--- src/rtl/fpu_sb_pkg.sv ---
// -----------------------------------------------------------------------------
// fpu_sb_pkg
// Shared types and helpers for the FPU in-flight register scoreboard.
//   SB_ADDR_MAX : storage width of a tracked destination. Register addresses
//                 narrower than this are zero-extended, so any RAW up to
//                 SB_ADDR_MAX is supported.
//   BANK_A/B    : values of the register-address MSB (bank select).
//   sb_entry_t  : one pipeline stage {valid, dest}.
//   sb_match    : true when an entry is valid and holds the given address.
// -----------------------------------------------------------------------------
package fpu_sb_pkg;

    localparam int SB_ADDR_MAX = 8;

    localparam logic BANK_A = 1'b0;
    localparam logic BANK_B = 1'b1;

    typedef struct packed {
        logic                   valid;
        logic [SB_ADDR_MAX-1:0] dest;
    } sb_entry_t;

    function automatic logic sb_match(input sb_entry_t entry,
                                      input logic [SB_ADDR_MAX-1:0] addr);
        return entry.valid && (entry.dest == addr);
    endfunction

endpackage

--- src/rtl/fpu_sb_match.sv ---
// -----------------------------------------------------------------------------
// fpu_sb_match
// Compares one register address against every tracked pipeline stage.
// Parameters:
//   DEPTH     : number of stages in entries
//   MASK_LAST : when set, the final (writeback) stage is ignored
// Ports:
//   entries : in  all stage entries, stage k at entries[k]
//   addr    : in  address to look up (zero-extended to SB_ADDR_MAX)
//   en      : in  lookup enable; hit is 0 when low
//   hit     : out address matches at least one valid, unmasked stage
// -----------------------------------------------------------------------------
module fpu_sb_match
    import fpu_sb_pkg::*;
#(
    parameter int DEPTH     = 2,
    parameter bit MASK_LAST = 1'b0
) (
    input  sb_entry_t [DEPTH-1:0]       entries,
    input  logic [SB_ADDR_MAX-1:0]      addr,
    input  logic                        en,
    output logic                        hit
);

    // NOTE: every signal written in an always_comb gets a default first, so no
    // path through the block leaves it unassigned and no latch is inferred.
    always_comb begin
        hit = 1'b0;
        for (int k = 0; k < DEPTH; k++) begin
            if (en && sb_match(entries[k], addr) && !(MASK_LAST && (k == DEPTH - 1))) begin
                hit = 1'b1;
            end
        end
    end

endmodule

--- src/rtl/fpu_scoreboard.sv ---
// -----------------------------------------------------------------------------
// fpu_scoreboard
// In-flight destination scoreboard for the FPU issue path. Accepted ops that
// write a register travel through a fixed DEPTH-stage shift register; the last
// stage feeds a registered writeback strobe. A new op is held off while any of
// its enabled sources (RAW) or its destination (WAW) matches a valid stage.
//
// Build option: define FPU_SB_WB_BYPASS_EN when the register file is
// write-through; a source match in the writeback stage alone then does not
// stall. Destination matches in that stage still stall.
//
// Parameters: DEPTH (>=1) stages, NUM_SRC (>=1) sources, RAW address width
//             (RAW <= SB_ADDR_MAX, MSB is the bank select).
// Ports:
//   clk_i, rst_i   : clock (rising edge), asynchronous active-high reset
//   issue_valid_i  : in  decoder presents an FPU op
//   issue_ready_o  : out op may be accepted (no hazard, no flush)
//   src_i          : in  source addresses, source n at [n*RAW +: RAW]
//   src_en_i       : in  per-source register-operand enable
//   dest_i         : in  destination address
//   dest_we_i      : in  op writes dest_i
//   flush_i        : in  kill all in-flight ops
//   hazard_o       : out RAW or WAW conflict with a valid stage (comb)
//   inflight_o     : out registered count of valid stages
//   wb_valid_o     : out registered writeback strobe
//   wb_dest_o      : out registered writeback destination
// -----------------------------------------------------------------------------
module fpu_scoreboard
    import fpu_sb_pkg::*;
#(
    parameter int DEPTH   = 2,
    parameter int NUM_SRC = 2,
    parameter int RAW     = 6
) (
    input  logic                        clk_i,
    input  logic                        rst_i,
    input  logic                        issue_valid_i,
    output logic                        issue_ready_o,
    input  logic [NUM_SRC*RAW-1:0]      src_i,
    input  logic [NUM_SRC-1:0]          src_en_i,
    input  logic [RAW-1:0]              dest_i,
    input  logic                        dest_we_i,
    input  logic                        flush_i,
    output logic                        hazard_o,
    output logic [$clog2(DEPTH+1)-1:0]  inflight_o,
    output logic                        wb_valid_o,
    output logic [RAW-1:0]              wb_dest_o
);

    localparam int CNT_W = $clog2(DEPTH + 1);

`ifdef FPU_SB_WB_BYPASS_EN
    localparam bit WB_BYPASS = 1'b1;
`else
    localparam bit WB_BYPASS = 1'b0;
`endif

    sb_entry_t [DEPTH-1:0] stage_q;
    sb_entry_t [DEPTH-1:0] stage_d;
    logic [NUM_SRC-1:0]    raw_hit;
    logic                  waw_hit;
    logic                  accept;
    logic [CNT_W-1:0]      cnt_d;
    logic [CNT_W-1:0]      inflight_q;
    logic                  wb_valid_q;
    logic [RAW-1:0]        wb_dest_q;

    // ---------------------------------------------------------------- hazards
    for (genvar n = 0; n < NUM_SRC; n++) begin : g_raw
        fpu_sb_match #(
            .DEPTH     (DEPTH),
            .MASK_LAST (WB_BYPASS)
        ) u_raw (
            .entries (stage_q),
            .addr    (SB_ADDR_MAX'(src_i[n*RAW +: RAW])),
            .en      (src_en_i[n]),
            .hit     (raw_hit[n])
        );
    end

    fpu_sb_match #(
        .DEPTH     (DEPTH),
        .MASK_LAST (1'b0)
    ) u_waw (
        .entries (stage_q),
        .addr    (SB_ADDR_MAX'(dest_i)),
        .en      (dest_we_i),
        .hit     (waw_hit)
    );

    assign hazard_o      = (|raw_hit) || waw_hit;
    // Flush blocks issue so a redirect never lets a wrong-path op in.
    assign issue_ready_o = !hazard_o && !flush_i;
    assign accept        = issue_valid_i && issue_ready_o;

    // ------------------------------------------------------- next stage state
    always_comb begin
        stage_d = stage_q;
        // Ops with no register result never occupy a stage. Stage 0's dest
        // only changes on accept; the valid bit is what matters downstream.
        stage_d[0].valid = accept && dest_we_i;
        if (accept) begin
            stage_d[0].dest = SB_ADDR_MAX'(dest_i);
        end
        // Fixed-latency pipeline: the shift never stalls.
        for (int k = 1; k < DEPTH; k++) begin
            stage_d[k]       = stage_q[k-1];
            stage_d[k].valid = stage_q[k-1].valid && !flush_i;
        end
    end

    always_comb begin
        cnt_d = '0;
        for (int k = 0; k < DEPTH; k++) begin
            cnt_d = cnt_d + CNT_W'(stage_d[k].valid);
        end
    end

    // -------------------------------------------------------------- registers
    // NOTE: the stage entries are few and their dest fields feed the match
    // logic and wb_dest_o, so the whole array is reset, not just the valids.
    always_ff @(posedge clk_i or posedge rst_i) begin
        if (rst_i) begin
            stage_q    <= '0;
            inflight_q <= '0;
            wb_valid_q <= 1'b0;
            wb_dest_q  <= '0;
        end else begin
            // NOTE: non-blocking assignments here so every register samples
            // the pre-edge values, independent of statement order.
            stage_q    <= stage_d;
            inflight_q <= cnt_d;
            wb_valid_q <= stage_q[DEPTH-1].valid && !flush_i;
            wb_dest_q  <= stage_q[DEPTH-1].dest[RAW-1:0];
        end
    end

    assign inflight_o = inflight_q;
    assign wb_valid_o = wb_valid_q;
    assign wb_dest_o  = wb_dest_q;

endmodule
--- config.mk ---
export PLATFORM = asap7
export DESIGN_NAME = fpu_scoreboard
export DESIGN_NICKNAME = d
export VERILOG_FILES = /design/src/rtl/fpu_sb_pkg.sv /design/src/rtl/fpu_sb_match.sv /design/src/rtl/fpu_scoreboard.sv
export SDC_FILE = /design/constraint.sdc
export NUM_CORES = 1
export LEC_CHECK = 0
export BUFFER_PORTS_ARGS = -buffer_cell BUFx4_ASAP7_75t_R
export CORE_ASPECT_RATIO = 1.25
export CORE_MARGIN = 1
export CORE_UTILIZATION = 54
export CORNER = TC
export DETAILED_ROUTE_END_ITERATION = 10
export PLACE_DENSITY = 0.77
export SLEW_MARGIN = 40
export SYNTH_ARGS = -nofsm -noshare
export SYNTH_HDL_FRONTEND = slang
export SYNTH_SLANG_ARGS = --single-unit
--- constraint.sdc ---
# times in ps, capacitances in fF
create_clock -name clk_i -period 300 [get_ports clk_i]
set_clock_uncertainty 5 [all_clocks]
set_input_delay 30 -clock clk_i [delete_from_list [all_inputs] [get_ports clk_i]]
set_output_delay 30 -clock clk_i [all_outputs]
set_load 10 [all_outputs]
==> flow_summary.rst, run 1 <==
.. list-table::
   :header-rows: 1

   * - Metric
     - Value
   * - Worst-case clock buffer depth
     - 2
   * - Number of buffers and inverters on the critical path
     - 2
   * - Sort of element at the start of the critical path
     - flop
   * - Register bit count reported by yosys
     - 23
   * - Initial standard-cell utilization of the core
     - ~56%
   * - Total congestion overflow
     - 0
   * - Setup TNS after final layout
     - -116 ps
   * - Number of failing setup endpoints in the final timing report
     - 8
   * - Cell at the root of the clock tree
     - BUFx2
   * - M4 usage
     - roughly 2.1%
   * - Leakage power summed over all cells
     - about 0.021 µW
   * - Relative slew margins
     - 76.5%
   * - Post-CTS clock slew at the launch and capture registers of the worst setup and hold paths
     - 38 ps
   * - Largest fanout on the critical path
     - 3
   * - Pre-CTS setup slack
     - roughly 3.7 ps
   * - Number of fillers in the final layout
     - 178
   * - Unrepaired setup endpoints after global routing
     - yes
   * - Largest area contributor in the synthesized netlist
     - DFFASRHQNx1
   * - Busiest layer in global routing
     - M3
   * - Critical-path cell list
     - BUFx3, XOR2x2, AND4x1, AO22x2, NAND2x2, AND4x2, BUFx6f
   * - Final critical delay including setup and external delays
     - roughly 350 ps
   * - Total Routing Usage GR
     - ~8.0%
   * - Number of standard cells after synthesis
     - between 100 and 150
   * - Final nets
     - roughly 240
   * - Global-route wire length before repair
     - between 600 and 700 µm
   * - Core area
     - roughly 37 µm²
   * - Mapped cell area
     - between 20 and 25 µm²
   * - Violations in the final reports
     - negative setup slack
   * - Dominant delay contributor by cell family on the critical path
     - simple AND/OR/NAND/NOR gates
   * - Post-layout worst setup margin
     - -47.2 ps
   * - H-tree level count
     - 1
   * - Total power divided by cell area
     - 8360 mW/mm²
   * - Worst setup slack for register-to-register paths
     - -6 ps
   * - Gp weighted congestion
     - between 0.5 and 0.6
   * - DRT Pass-1 Iters
     - 2
   * - DRT Wirelength
     - about 430 µm
   * - Type of the most critical hold path
     - in2async
   * - Largest incremental delay on the critical path
     - between 70 and 80 ps
   * - Worst skew pair latency
     - 49 ps
   * - Yosys top cell area share
     - a little over two fifths
   * - Row count
     - 25
   * - R2r endpoint
     - stage_d[14]$_DFFE_PP0P_
   * - Maximum VDD drop
     - ~4.5 mV
   * - CP required
     - roughly 270 ps
   * - Max Clk Rate
     - around 2900 MHz
   * - Die Wd
     - about 7.5 µm
   * - Port Buffers
     - 35
   * - Detailed-route vias per instance
     - 5.69
   * - Mean cell area of the mapped netlist
     - around 0.16 µm²
   * - Share of post-route cells with drive strength above 1
     - roughly half
   * - Ports
     - 36
   * - Number of hold violations in the final report
     - 0
   * - DR iter-0 viols
     - 16
   * - Count of unresolved DRC violations after routing
     - 0
   * - M2 routing resource usage after global routing
     - roughly 16%
   * - Final HPWL DP
     - 347 µm
   * - M2 Routed Length
     - ~140 µm
   * - Reg2reg path depth
     - 8
   * - CP Capture Type
     - output port
   * - Count of antenna-violating nets left after detailed routing
     - 0
   * - Count of max-cap constraint violations
     - 0
   * - Final clock period utilization by the worst path
     - 116%
   * - Total Die Area
     - between 60 and 70 µm²
   * - Routed wire length per instance
     - 1.63 µm
   * - Critical register-to-register path startpoint
     - stage_d[12]$_DFFE_PP0P_
   * - Area occupied by multi-input gates
     - 10.7 µm²
   * - TritonCTS Buffers
     - 3
   * - Yosys Warn Count
     - 1
   * - Arrival time reported for the critical path endpoint
     - 312 ps
   * - Total area of sequential cells
     - a little under 9 µm²
   * - Run status
     - complete, but fails checks
   * - Clock tree from TritonCTS
     - built
   * - Number of global-route vias before repair
     - approximately 1500
   * - Clock sink count
     - 23
   * - Biggest area contributors in the synthesized netlist
     - DFFASRHQNx1 (42%), XOR2x2 (26%), INVx1 (5.3%)
   * - Total M4 wirelength after detailed routing
     - just under 40 µm
   * - Final cell utilization of the core
     - between 70% and 80%
   * - Crit Path Class
     - reg2out
   * - Pins Over Slew Limit
     - 0
   * - Crit path max-delay cell type
     - DFFASRHQNx1
   * - M3 routed wirelength
     - about 230 µm
   * - Largest net degree at the start of global routing
     - 13
   * - Global routing M3 resource utilization
     - 18.1%
   * - Ant. Diodes
     - 0
   * - Die Y
     - slightly below 9 µm
   * - Transition time at the pin with the least slew margin
     - 75.4 ps
   * - Layout area overhead
     - 39.4%
   * - Routed via count
     - approximately 1500
   * - Share of the yosys chip area belonging to registers
     - 42.4%
   * - Count of different cell masters after synthesis
     - 23
==> metrics by stage <==
step	area [µm²]	hold WS (ps)	power, µW	cells
after floorplan	21.5	20.3	168	153
after detailed placement	27.5	46.6	199	248
after global placement	27.3	45.2	197	246
after global routing	28.7	9.08	246	261
final	28.7	8.38	240	261
after CTS	28.6	1.04	240	260
==> layer usage <==
layer / share of wire (%) / up-vias
M5: 3.5 / 0
M3: 55 / 96
M2: 32 / 801
M7: 0 / -
M6: 0 / 0
M1: - / 565
M4: 9.2 / 22
==> repair_timing <==
action,in CTS,in global routing
pin swaps,12,9
endpoints found under the setup margin,2,9
resized for setup,6,0
endpoints found under the hold margin,11,1
hold buffers,4,1
setup buffers,4,0
==> final cells by class <==
| type | instances | area share (%) |
|---|---|---|
| Multi-Input combinational cell | 82 | 37.4 |
| Sequential cell | 23 | 30.4 |
| Clock buffer | 4 | 1.02 |
| Tap cell | 50 | 5.08 |
| Inverter | 25 | 3.81 |
| Tie cell | 23 | 3.50 |
| Timing Repair Buffer | 54 | 18.8 |
==> worst max path at each step <==
stage                             from                 endpoint  depth (start not counted)
2_1_floorplan    stage_q[12]$_DFF_PP0_  inflight_o[1]$_DFF_PP0_                          6
3_5_place_dp     stage_q[10]$_DFF_PP0_            issue_ready_o                          7
5_1_grt          stage_q[10]$_DFF_PP0_            issue_ready_o                          7
6_report       stage_d[11]$_DFFE_PP0P_            issue_ready_o                          7
3_3_place_gp     stage_q[14]$_DFF_PP0_            issue_ready_o                          6
4_1_cts          stage_q[13]$_DFF_PP0_                 hazard_o                          6
==> synthesized netlist by cell type, drive strengths merged <==
library cell,number
AO21,2
TIEHI,1
INV,25
AND4,9
OR4,6
OR2,1
XOR2,35
AO221,1
AND5,3
AND2,1
NAND3,1
OAI21,1
NOR2,2
NAND2,5
OA21,7
AO22,2
AND3,5
DFFASRHQN,23
AOI21,1
==> flip-flops by register name (all words and copies together) (netlist names) <==
name / flops
stage_q: 8
stage_d: 6
wb_dest_o: 6
inflight_o: 2
wb_valid_o: 1
==> cells by family after synthesis <==
logic type	synth area share, %
compound gates	7.65
xor+xnor	27.3
buf+inv	5.31
flops	42.4
other cells	0.212
simple gates	17.1
==> where the power goes <==
group / internal (µW) / switching (µW) / leakage [µW]
logic: 58.6 / 45.5 / 0.0169
registers: 85.9 / 9.25 / 0.00412
clock network: 13.7 / 27.1 / 0.000273
==> worst register-to-register path, stage delays in order, from the launching register on <==
cell and delay (ps):
DFFASRHQNx1 71, BUFx3 28, XOR2x2 27, AND4x1 17, AO22x2 31, NAND2x1 18, BUFx3 20, AND5x2 47
OA21x2 27
==> placed cells by master, fill, tap and decap left out, types with 2 or more instances in the layout <==
cell	count
AND5x1	2
NAND2x1	4
NOR2x1	2
AO22x2	2
INVx1	25
BUFx2	9
AND3x1	5
BUFx6f	4
OA21x2	7
BUFx4	33
DFFASRHQNx1	23
OR4x1	6
AND4x2	2
TIEHIx1	23
AND4x1	7
BUFx3	11
XOR2x2	34
(Power assumes the default switching activity.)
==> run 2: changes to the inputs <==
- CORE_ASPECT_RATIO: 1.25 -> unset
- GPL_TIMING_DRIVEN: unset -> 0
==> flow_summary.rst, run 2 (synthesis gave the netlist of run 1 again) <==
.. list-table::
   :header-rows: 1

   * - Metric
     - Value
   * - Reg2reg path depth
     - 8 (unchanged)
   * - Count of unresolved DRC violations after routing
     - 0 (unchanged)
   * - Number of fillers in the final layout
     - 188 (+5.6%)
   * - Top reg by flops
     - stage_q
   * - Pins Over Slew Limit
     - 0 (unchanged)
   * - Layout area overhead
     - 36.9%
   * - Number of global-route vias before repair
     - 1469 (-0.68%)
   * - Count of max-cap constraint violations
     - 0 (unchanged)
   * - Port Buffers
     - 35 (unchanged)
   * - Dominant delay contributor by cell family on the critical path
     - simple AND/OR/NAND/NOR gates
   * - Maximum VDD drop
     - 2.72 mV (-39%)
   * - Cell total after placement
     - 232 (-6.5%)
   * - Worst path depth
     - 7 (unchanged)
   * - DR iter-0 viols
     - 13 (-3)
   * - Routed wire length per instance
     - 1.62 µm (-0.33%)
   * - Final HPWL DP
     - 325 µm (-6.3%)
   * - Setup TNS after final layout
     - -145 ps (-29.1 ps)
   * - Gp weighted congestion
     - 0.508 (+0.67%)
   * - Routed via count
     - 1462 (-1.5%)
   * - Global-route wire length before repair
     - 652 µm (-2.5%)
   * - TritonCTS Buffers
     - 3 (unchanged)
   * - Largest incremental delay on the critical path
     - 71 ps (about the same)
   * - Core area
     - 36.2 µm² (-1.5%)
   * - Leakage power summed over all cells
     - 0.0206 µW (-3.0%)
   * - Total area of sequential cells
     - 8.72 µm² (unchanged)
   * - H-tree level count
     - 1 (unchanged)
   * - Max Clk Rate
     - 2900 MHz (+0.84%)
   * - Post-CTS clock slew at the launch and capture registers of the worst setup and hold paths
     - 37 ps (about the same)
   * - Total Routing Usage GR
     - 7.87% (-0.14 points)
   * - Critical-path cell list
     - BUFx3, XOR2x2, AND3x1, AO22x2, NAND2x1, AND4x2, BUFx6f
   * - Total Die Area
     - 66.8 µm² (-0.23%)
   * - Clock sink count
     - 23 (unchanged)
   * - Switching part of the total
     - 33.6% (-0.45 points)
   * - M2 Routed Length
     - 139 µm (+3.0%)
   * - Count of antenna-violating nets left after detailed routing
     - 0 (unchanged)
   * - Arrival time reported for the critical path endpoint
     - 309 ps (-3 ps)
   * - Area occupied by multi-input gates
     - 10.7 µm² (-0.14%)
   * - Final clock period utilization by the worst path
     - 115% (-0.97 points)
   * - Unrepaired setup endpoints after global routing
     - yes
   * - Cell at the root of the clock tree
     - BUFx2
   * - Type of the most critical hold path
     - in2async
   * - R2r endpoint
     - stage_d[11]$_DFFE_PP0P_
   * - Detailed-route vias per instance
     - 5.80 (+2.0%)
   * - Max reg flops
     - 8 (unchanged)
   * - CP Capture Type
     - output port
   * - Most common library cell in the layout ignoring fill and taps
     - XOR2x2
   * - Violations in the final reports
     - negative setup slack
   * - Power share of the combinational group
     - 43.3% (about the same)
   * - M3 routed wirelength
     - 209 µm (-10%)
   * - Initial standard-cell utilization of the core
     - 56.8% (+0.88 points)
   * - Die Wd
     - 8.17 µm (+8.7%)
   * - Critical register-to-register path startpoint
     - stage_d[12]$_DFFE_PP0P_
   * - Int Power
     - 158 µW (-0.22%)
   * - Post-layout worst setup margin
     - -44.3 ps (+2.90 ps)
   * - Commonest cells after routing, fill and taps aside
     - XOR2x2 (34), BUFx4 (33), INVx1 (24), DFFASRHQNx1 (23), TIEHIx1 (23)
   * - Die Y
     - 8.17 µm (-8.2%)
   * - Final critical delay including setup and external delays
     - 344 ps (-2.90 ps)
   * - Ant. Diodes
     - 0 (unchanged)
   * - Number of failing setup endpoints in the final timing report
     - 8 (unchanged)
   * - Total M4 wirelength after detailed routing
     - 37 µm (-5.1%)
   * - Number of buffers and inverters on the critical path
     - 2 (unchanged)
   * - Share of post-route cells with drive strength above 1
     - 51.0% (-0.70 points)
   * - Clock tree from TritonCTS
     - built
   * - Worst-case clock buffer depth
     - 2 (unchanged)
   * - Number of hold violations in the final report
     - 0 (unchanged)
   * - Pre-CTS setup slack
     - -16.3 ps (-20.0 ps)
   * - Largest net degree at the start of global routing
     - 24 (+11)
   * - DRT Pass-1 Iters
     - 2 (unchanged)
   * - Power spent charging and discharging nets
     - 80.0 µW (-2.2%)
   * - Portion of total power attributed to the clock network
     - 16.6% (-0.4 points)
   * - Total power divided by cell area
     - 8440 mW/mm² (+0.94%)
   * - Final nets
     - 234 (-1.3%)
   * - Worst setup slack for register-to-register paths
     - -10 ps (-5 ps)
   * - Ports
     - 36 (unchanged)
   * - Run status
     - complete, but fails checks
   * - Relative slew margins
     - 68.1% (-8.4 points)
   * - Sequential group share of total power
     - 40.1% (+0.5 points)
   * - Sort of element at the start of the critical path
     - flop
   * - Largest fanout on the critical path
     - 4 (+1)
   * - Row count
     - 22 (-12%)
   * - Final standard cell count with taps included and fillers excluded
     - 252 (-3.4%)
   * - Transition time at the pin with the least slew margin
     - 102 ps (+26.7 ps)
   * - Total congestion overflow
     - 0 (unchanged)
   * - CP required
     - 265 ps (about the same)
   * - Crit path max-delay cell type
     - DFFASRHQNx1
   * - Worst skew pair latency
     - 48 ps (about the same)
   * - Crit Path Class
     - reg2out
   * - DRT Wirelength
     - 409 µm (-3.8%)
## run 2: changes by cell type in the layout (fill, tap and decap cells not counted), sizes merged
cell and delta:
BUF -3
## run 2: final cells by class
cell class	count	share of cell area [%]
flip-flops and latches	23	30.9
clock buffers	4	1.03
tie cells	23	3.57
multi-input cells	82	38.1
repair buffers	51	17.9
inverters	25	3.93
well taps	44	4.55
## run 2: timing repair
item                                    in CTS  in global routing
setup buffers                               11                  0
endpoints found under the setup margin       2                 10
cloned                                       0                  0
resized for setup                            4                  0
hold endpoints to repair                     4                  6
pin swaps                                    9                  7
hold buffers                                 3                  2
## run 2: worst max path at each step
stage / startpoint / end / slack [ps]
floorplan: stage_q[12]$_DFF_PP0_ / inflight_o[1]$_DFF_PP0_ / -5
global placement: stage_d[12]$_DFFE_PP0P_ / hazard_o / -17
detailed placement: stage_d[11]$_DFFE_PP0P_ / hazard_o / -16
CTS: stage_d[12]$_DFFE_PP0P_ / issue_ready_o / -45
global route: stage_q[13]$_DFF_PP0_ / issue_ready_o / -52
finish: stage_d[11]$_DFFE_PP0P_ / issue_ready_o / -44
## run 2: through the flow
stage               cell area, µm²  power (µW)  hold WS [ps]  utilization (%)
finish                        28.2         238          12.8             77.8
global route                  28.2         244          14.2             77.8
CTS                           28.0         238         0.847             77.3
detailed placement            26.4         193          45.4             72.8
global placement              26.4         191          45.2             72.8
floorplan                     21.5         168          20.3                -
## run 2: power by group through the flow
stage / Clock [µW] / Combinational (µW) / Sequential, µW
detailed placement: 0 / 91.9 / 101
global route: 42.1 / 106 / 96.0
finish: 39.5 / 103 / 95.4
CTS: 40.2 / 103 / 95.3
global placement: 0 / 90.8 / 101
floorplan: 0 / 69.2 / 98.7
## run 2: worst register-to-register path: stages, from the launching register on
cell and delay [ps]:
DFFASRHQNx1 71, BUFx3 28, XOR2x2 27, AND4x1 16, AO22x2 33, NAND2x1 19, BUFx3 20, AND5x2 48
OA21x2 29
## run 2: layer usage
metal | global-route usage, % | up-vias | part of all wire (%)
M6 | 0 | 0 | 0
M7 | 0 | - | 0
M2 | 15.7 | 785 | 34
M3 | 17.0 | 96 | 51
M5 | 3.57 | 0 | 5.6
M1 | - | 558 | -
M4 | 2.17 | 23 | 9.0
==> run 3: changes to the inputs <==
- CORE_ASPECT_RATIO: unset -> 1.5
==> flow_summary.rst, run 3 (synthesis gave the netlist of run 1 again) <==
.. list-table::
   :header-rows: 1

   * - Metric
     - Value
   * - Clock sink count
     - 23 (unchanged)
   * - CP required
     - 265 ps (about the same)
   * - Final critical delay including setup and external delays
     - 343 ps (-1.59 ps)
   * - Die Y
     - 9.56 µm (+17%)
   * - Count of max-cap constraint violations
     - 0 (unchanged)
   * - Relative slew margins
     - 70.7% (+2.6 points)
   * - CP Capture Type
     - output port
   * - DR iter-0 viols
     - 16 (+3)
   * - Arrival time reported for the critical path endpoint
     - 308 ps (-2 ps)
   * - Ports
     - 36 (unchanged)
   * - Leakage power summed over all cells
     - 0.0211 µW (+2.1%)
   * - Routed via count
     - 1401 (-4.2%)
   * - M2 routing resource usage after global routing
     - 13.9% (-1.8 points)
   * - Worst-case clock buffer depth
     - 2 (unchanged)
   * - Clock tree from TritonCTS
     - built
   * - Count of unresolved DRC violations after routing
     - 0 (unchanged)
   * - Port Buffers
     - 35 (unchanged)
   * - Final HPWL DP
     - 333 µm (+2.4%)
   * - Max reg flops
     - 8 (unchanged)
   * - M4 usage
     - 1.80% (-0.37 points)
   * - Post-CTS clock slew at the launch and capture registers of the worst setup and hold paths
     - 39 ps (+2 ps)
   * - Detailed-route vias per instance
     - 5.29 (-8.9%)
   * - Post-layout worst setup margin
     - -42.7 ps (+1.59 ps)
   * - Core area
     - 36.2 µm² (about the same)
   * - Setup TNS after final layout
     - -147 ps (-2.09 ps)
   * - Cell at the root of the clock tree
     - BUFx2
   * - Largest net degree at the start of global routing
     - 24 (unchanged)
   * - Final clock period utilization by the worst path
     - 114% (-0.53 points)
   * - Number of hold violations in the final report
     - 0 (unchanged)
   * - Max Clk Rate
     - 2920 MHz (+0.46%)
   * - Worst skew pair latency
     - 49 ps (about the same)
   * - M2 Routed Length
     - 124 µm (-11%)
   * - Gp weighted congestion
     - 0.520 (+2.5%)
   * - Pins Over Slew Limit
     - 0 (unchanged)
   * - DRT Wirelength
     - 412 µm (+0.73%)
   * - Sort of element at the start of the critical path
     - flop
   * - Type of the most critical hold path
     - in2async
   * - Cell total after placement
     - 242 (+4.3%)
   * - Share of post-route cells with drive strength above 1
     - 52.1% (+1.2 points)
   * - Crit Path Class
     - reg2out
   * - TritonCTS Buffers
     - 3 (unchanged)
   * - Final standard cell count with taps included and fillers excluded
     - 265 (+5.2%)
   * - Commonest cells after routing, fill and taps aside
     - XOR2x2 (34), BUFx4 (33), INVx1 (24), DFFASRHQNx1 (23), TIEHIx1 (23)
   * - Number of failing setup endpoints in the final timing report
     - 9 (+1)
   * - Routed wire length per instance
     - 1.55 µm (-4.2%)
   * - Top reg by flops
     - stage_q
   * - Ant. Diodes
     - 0 (unchanged)
   * - Global routing M3 resource utilization
     - 18.0% (+0.96 points)
   * - Total Routing Usage GR
     - 7.84% (-0.031 points)
   * - Transition time at the pin with the least slew margin
     - 93.7 ps (-8.36 ps)
   * - Unrepaired setup endpoints after global routing
     - yes
   * - Number of global-route vias before repair
     - 1486 (+1.2%)
   * - Most common library cell in the layout ignoring fill and taps
     - XOR2x2
   * - Busiest layer in global routing
     - M3
   * - Number of fillers in the final layout
     - 175 (-6.9%)
   * - Count of antenna-violating nets left after detailed routing
     - 0 (unchanged)
   * - Layout area overhead
     - 39.4%
   * - Maximum VDD drop
     - 3.62 mV (+33%)
   * - Total power divided by cell area
     - 8290 mW/mm² (-1.8%)
   * - Total congestion overflow
     - 0 (unchanged)
   * - Global-route wire length before repair
     - 653 µm (+0.15%)
   * - Initial standard-cell utilization of the core
     - 56.8% (about the same)
   * - H-tree level count
     - 1 (unchanged)
   * - Largest fanout on the critical path
     - 4 (unchanged)
   * - Final nets
     - 237 (+1.3%)
   * - Reg2reg path depth
     - 8 (unchanged)
   * - DRT Pass-1 Iters
     - 4 (+2)
   * - Run status
     - complete, but fails checks
   * - R2r endpoint
     - inflight_o[1]$_DFF_PP0_
   * - Violations in the final reports
     - negative setup slack
   * - Total M4 wirelength after detailed routing
     - 28 µm (-24%)
   * - M3 routed wirelength
     - 229 µm (+9.6%)
   * - Critical register-to-register path startpoint
     - stage_q[13]$_DFF_PP0_
   * - Row count
     - 27 (+23%)
   * - Worst setup slack for register-to-register paths
     - -10 ps (about the same)
   * - Total Die Area
     - 67.3 µm² (+0.77%)
   * - Die Wd
     - 7.04 µm (-14%)
-- run 3: changes by cell type in the layout (fill, tap and decap cells not counted) --
cell    before  now
AO21x1       2    1
AO21x2       0    1
BUFx3       10   14
BUFx6f       3    2
-- run 3: worst max path at each step --
| stage | start | end | slack [ps] | cells after the start |
|---|---|---|---|---|
| after floorplan | stage_q[12]$_DFF_PP0_ | inflight_o[1]$_DFF_PP0_ | -5 | 6 |
| after global placement | stage_d[12]$_DFFE_PP0P_ | hazard_o | -19 | 6 |
| after detailed placement | stage_d[12]$_DFFE_PP0P_ | hazard_o | -20 | 6 |
| after CTS | stage_q[12]$_DFF_PP0_ | issue_ready_o | -46 | 6 |
| after global routing | stage_q[9]$_DFF_PP0_ | issue_ready_o | -52 | 7 |
| final | stage_q[12]$_DFF_PP0_ | issue_ready_o | -43 | 6 |
-- run 3: repair_timing --
item | in CTS | in global routing
gates cloned | 0 | 0
setup endpoints to repair | 2 | 10
pin swaps | 8 | 11
setup buffers | 12 | 4
hold buffers | 3 | 2
resized for setup | 6 | 1
endpoints found under the hold margin | 4 | 19
-- run 3: where the power goes --
group | internal [µW] | switching (µW) | leakage, µW | total, µW
logic | 58.1 | 44.8 | 0.0167 | 103
clock network | 13.6 | 26.1 | 0.000273 | 39.8
registers | 85.9 | 9.25 | 0.00412 | 95.1
total | 158 | 80.2 | 0.0211 | 238
-- run 3: routing by layer --
layer  part of all wire (%)  up-vias
M2                       30      734
M1                        -      565
M4                      6.8       28
M5                      7.0        0
M3                       56       74
M6                        0        0
M7                        0        -
-- run 3: cell type report --
| type | instances | area (µm²) | share of cell area [%] |
|---|---|---|---|
| clock buffers | 4 | 0.292 | 1.02 |
| inverters | 25 | 1.11 | 3.86 |
| multi-input cells | 82 | 10.7 | 37.4 |
| flip-flops and latches | 23 | 8.72 | 30.4 |
| well taps | 54 | 1.57 | 5.49 |
| tie cells | 23 | 1.01 | 3.51 |
| repair buffers | 54 | 5.25 | 18.3 |
-- run 3: worst max-delay path, stage by stage (launching register included) --
cell and delay [ps]:
DFFASRHQNx1 86, XOR2x1 33, AND5x1 27, AO22x2 31, NAND2x2 15, AND4x2 39, BUFx6f 25
-- run 3: through the flow --
stage	util, %	area [µm²]	setup WS (ps)	total power, µW	hold WS [ps]
2_1_floorplan	-	21.5	-4.56	168	20.3
3_3_place_gp	73.7	26.7	-19.2	191	45.2
4_1_cts	78.4	28.4	-45.5	238	1.02
5_1_grt	79.2	28.7	-51.9	246	14.1
6_report	79.2	28.7	-42.7	238	13.1
3_5_place_dp	73.7	26.7	-19.6	193	46.0
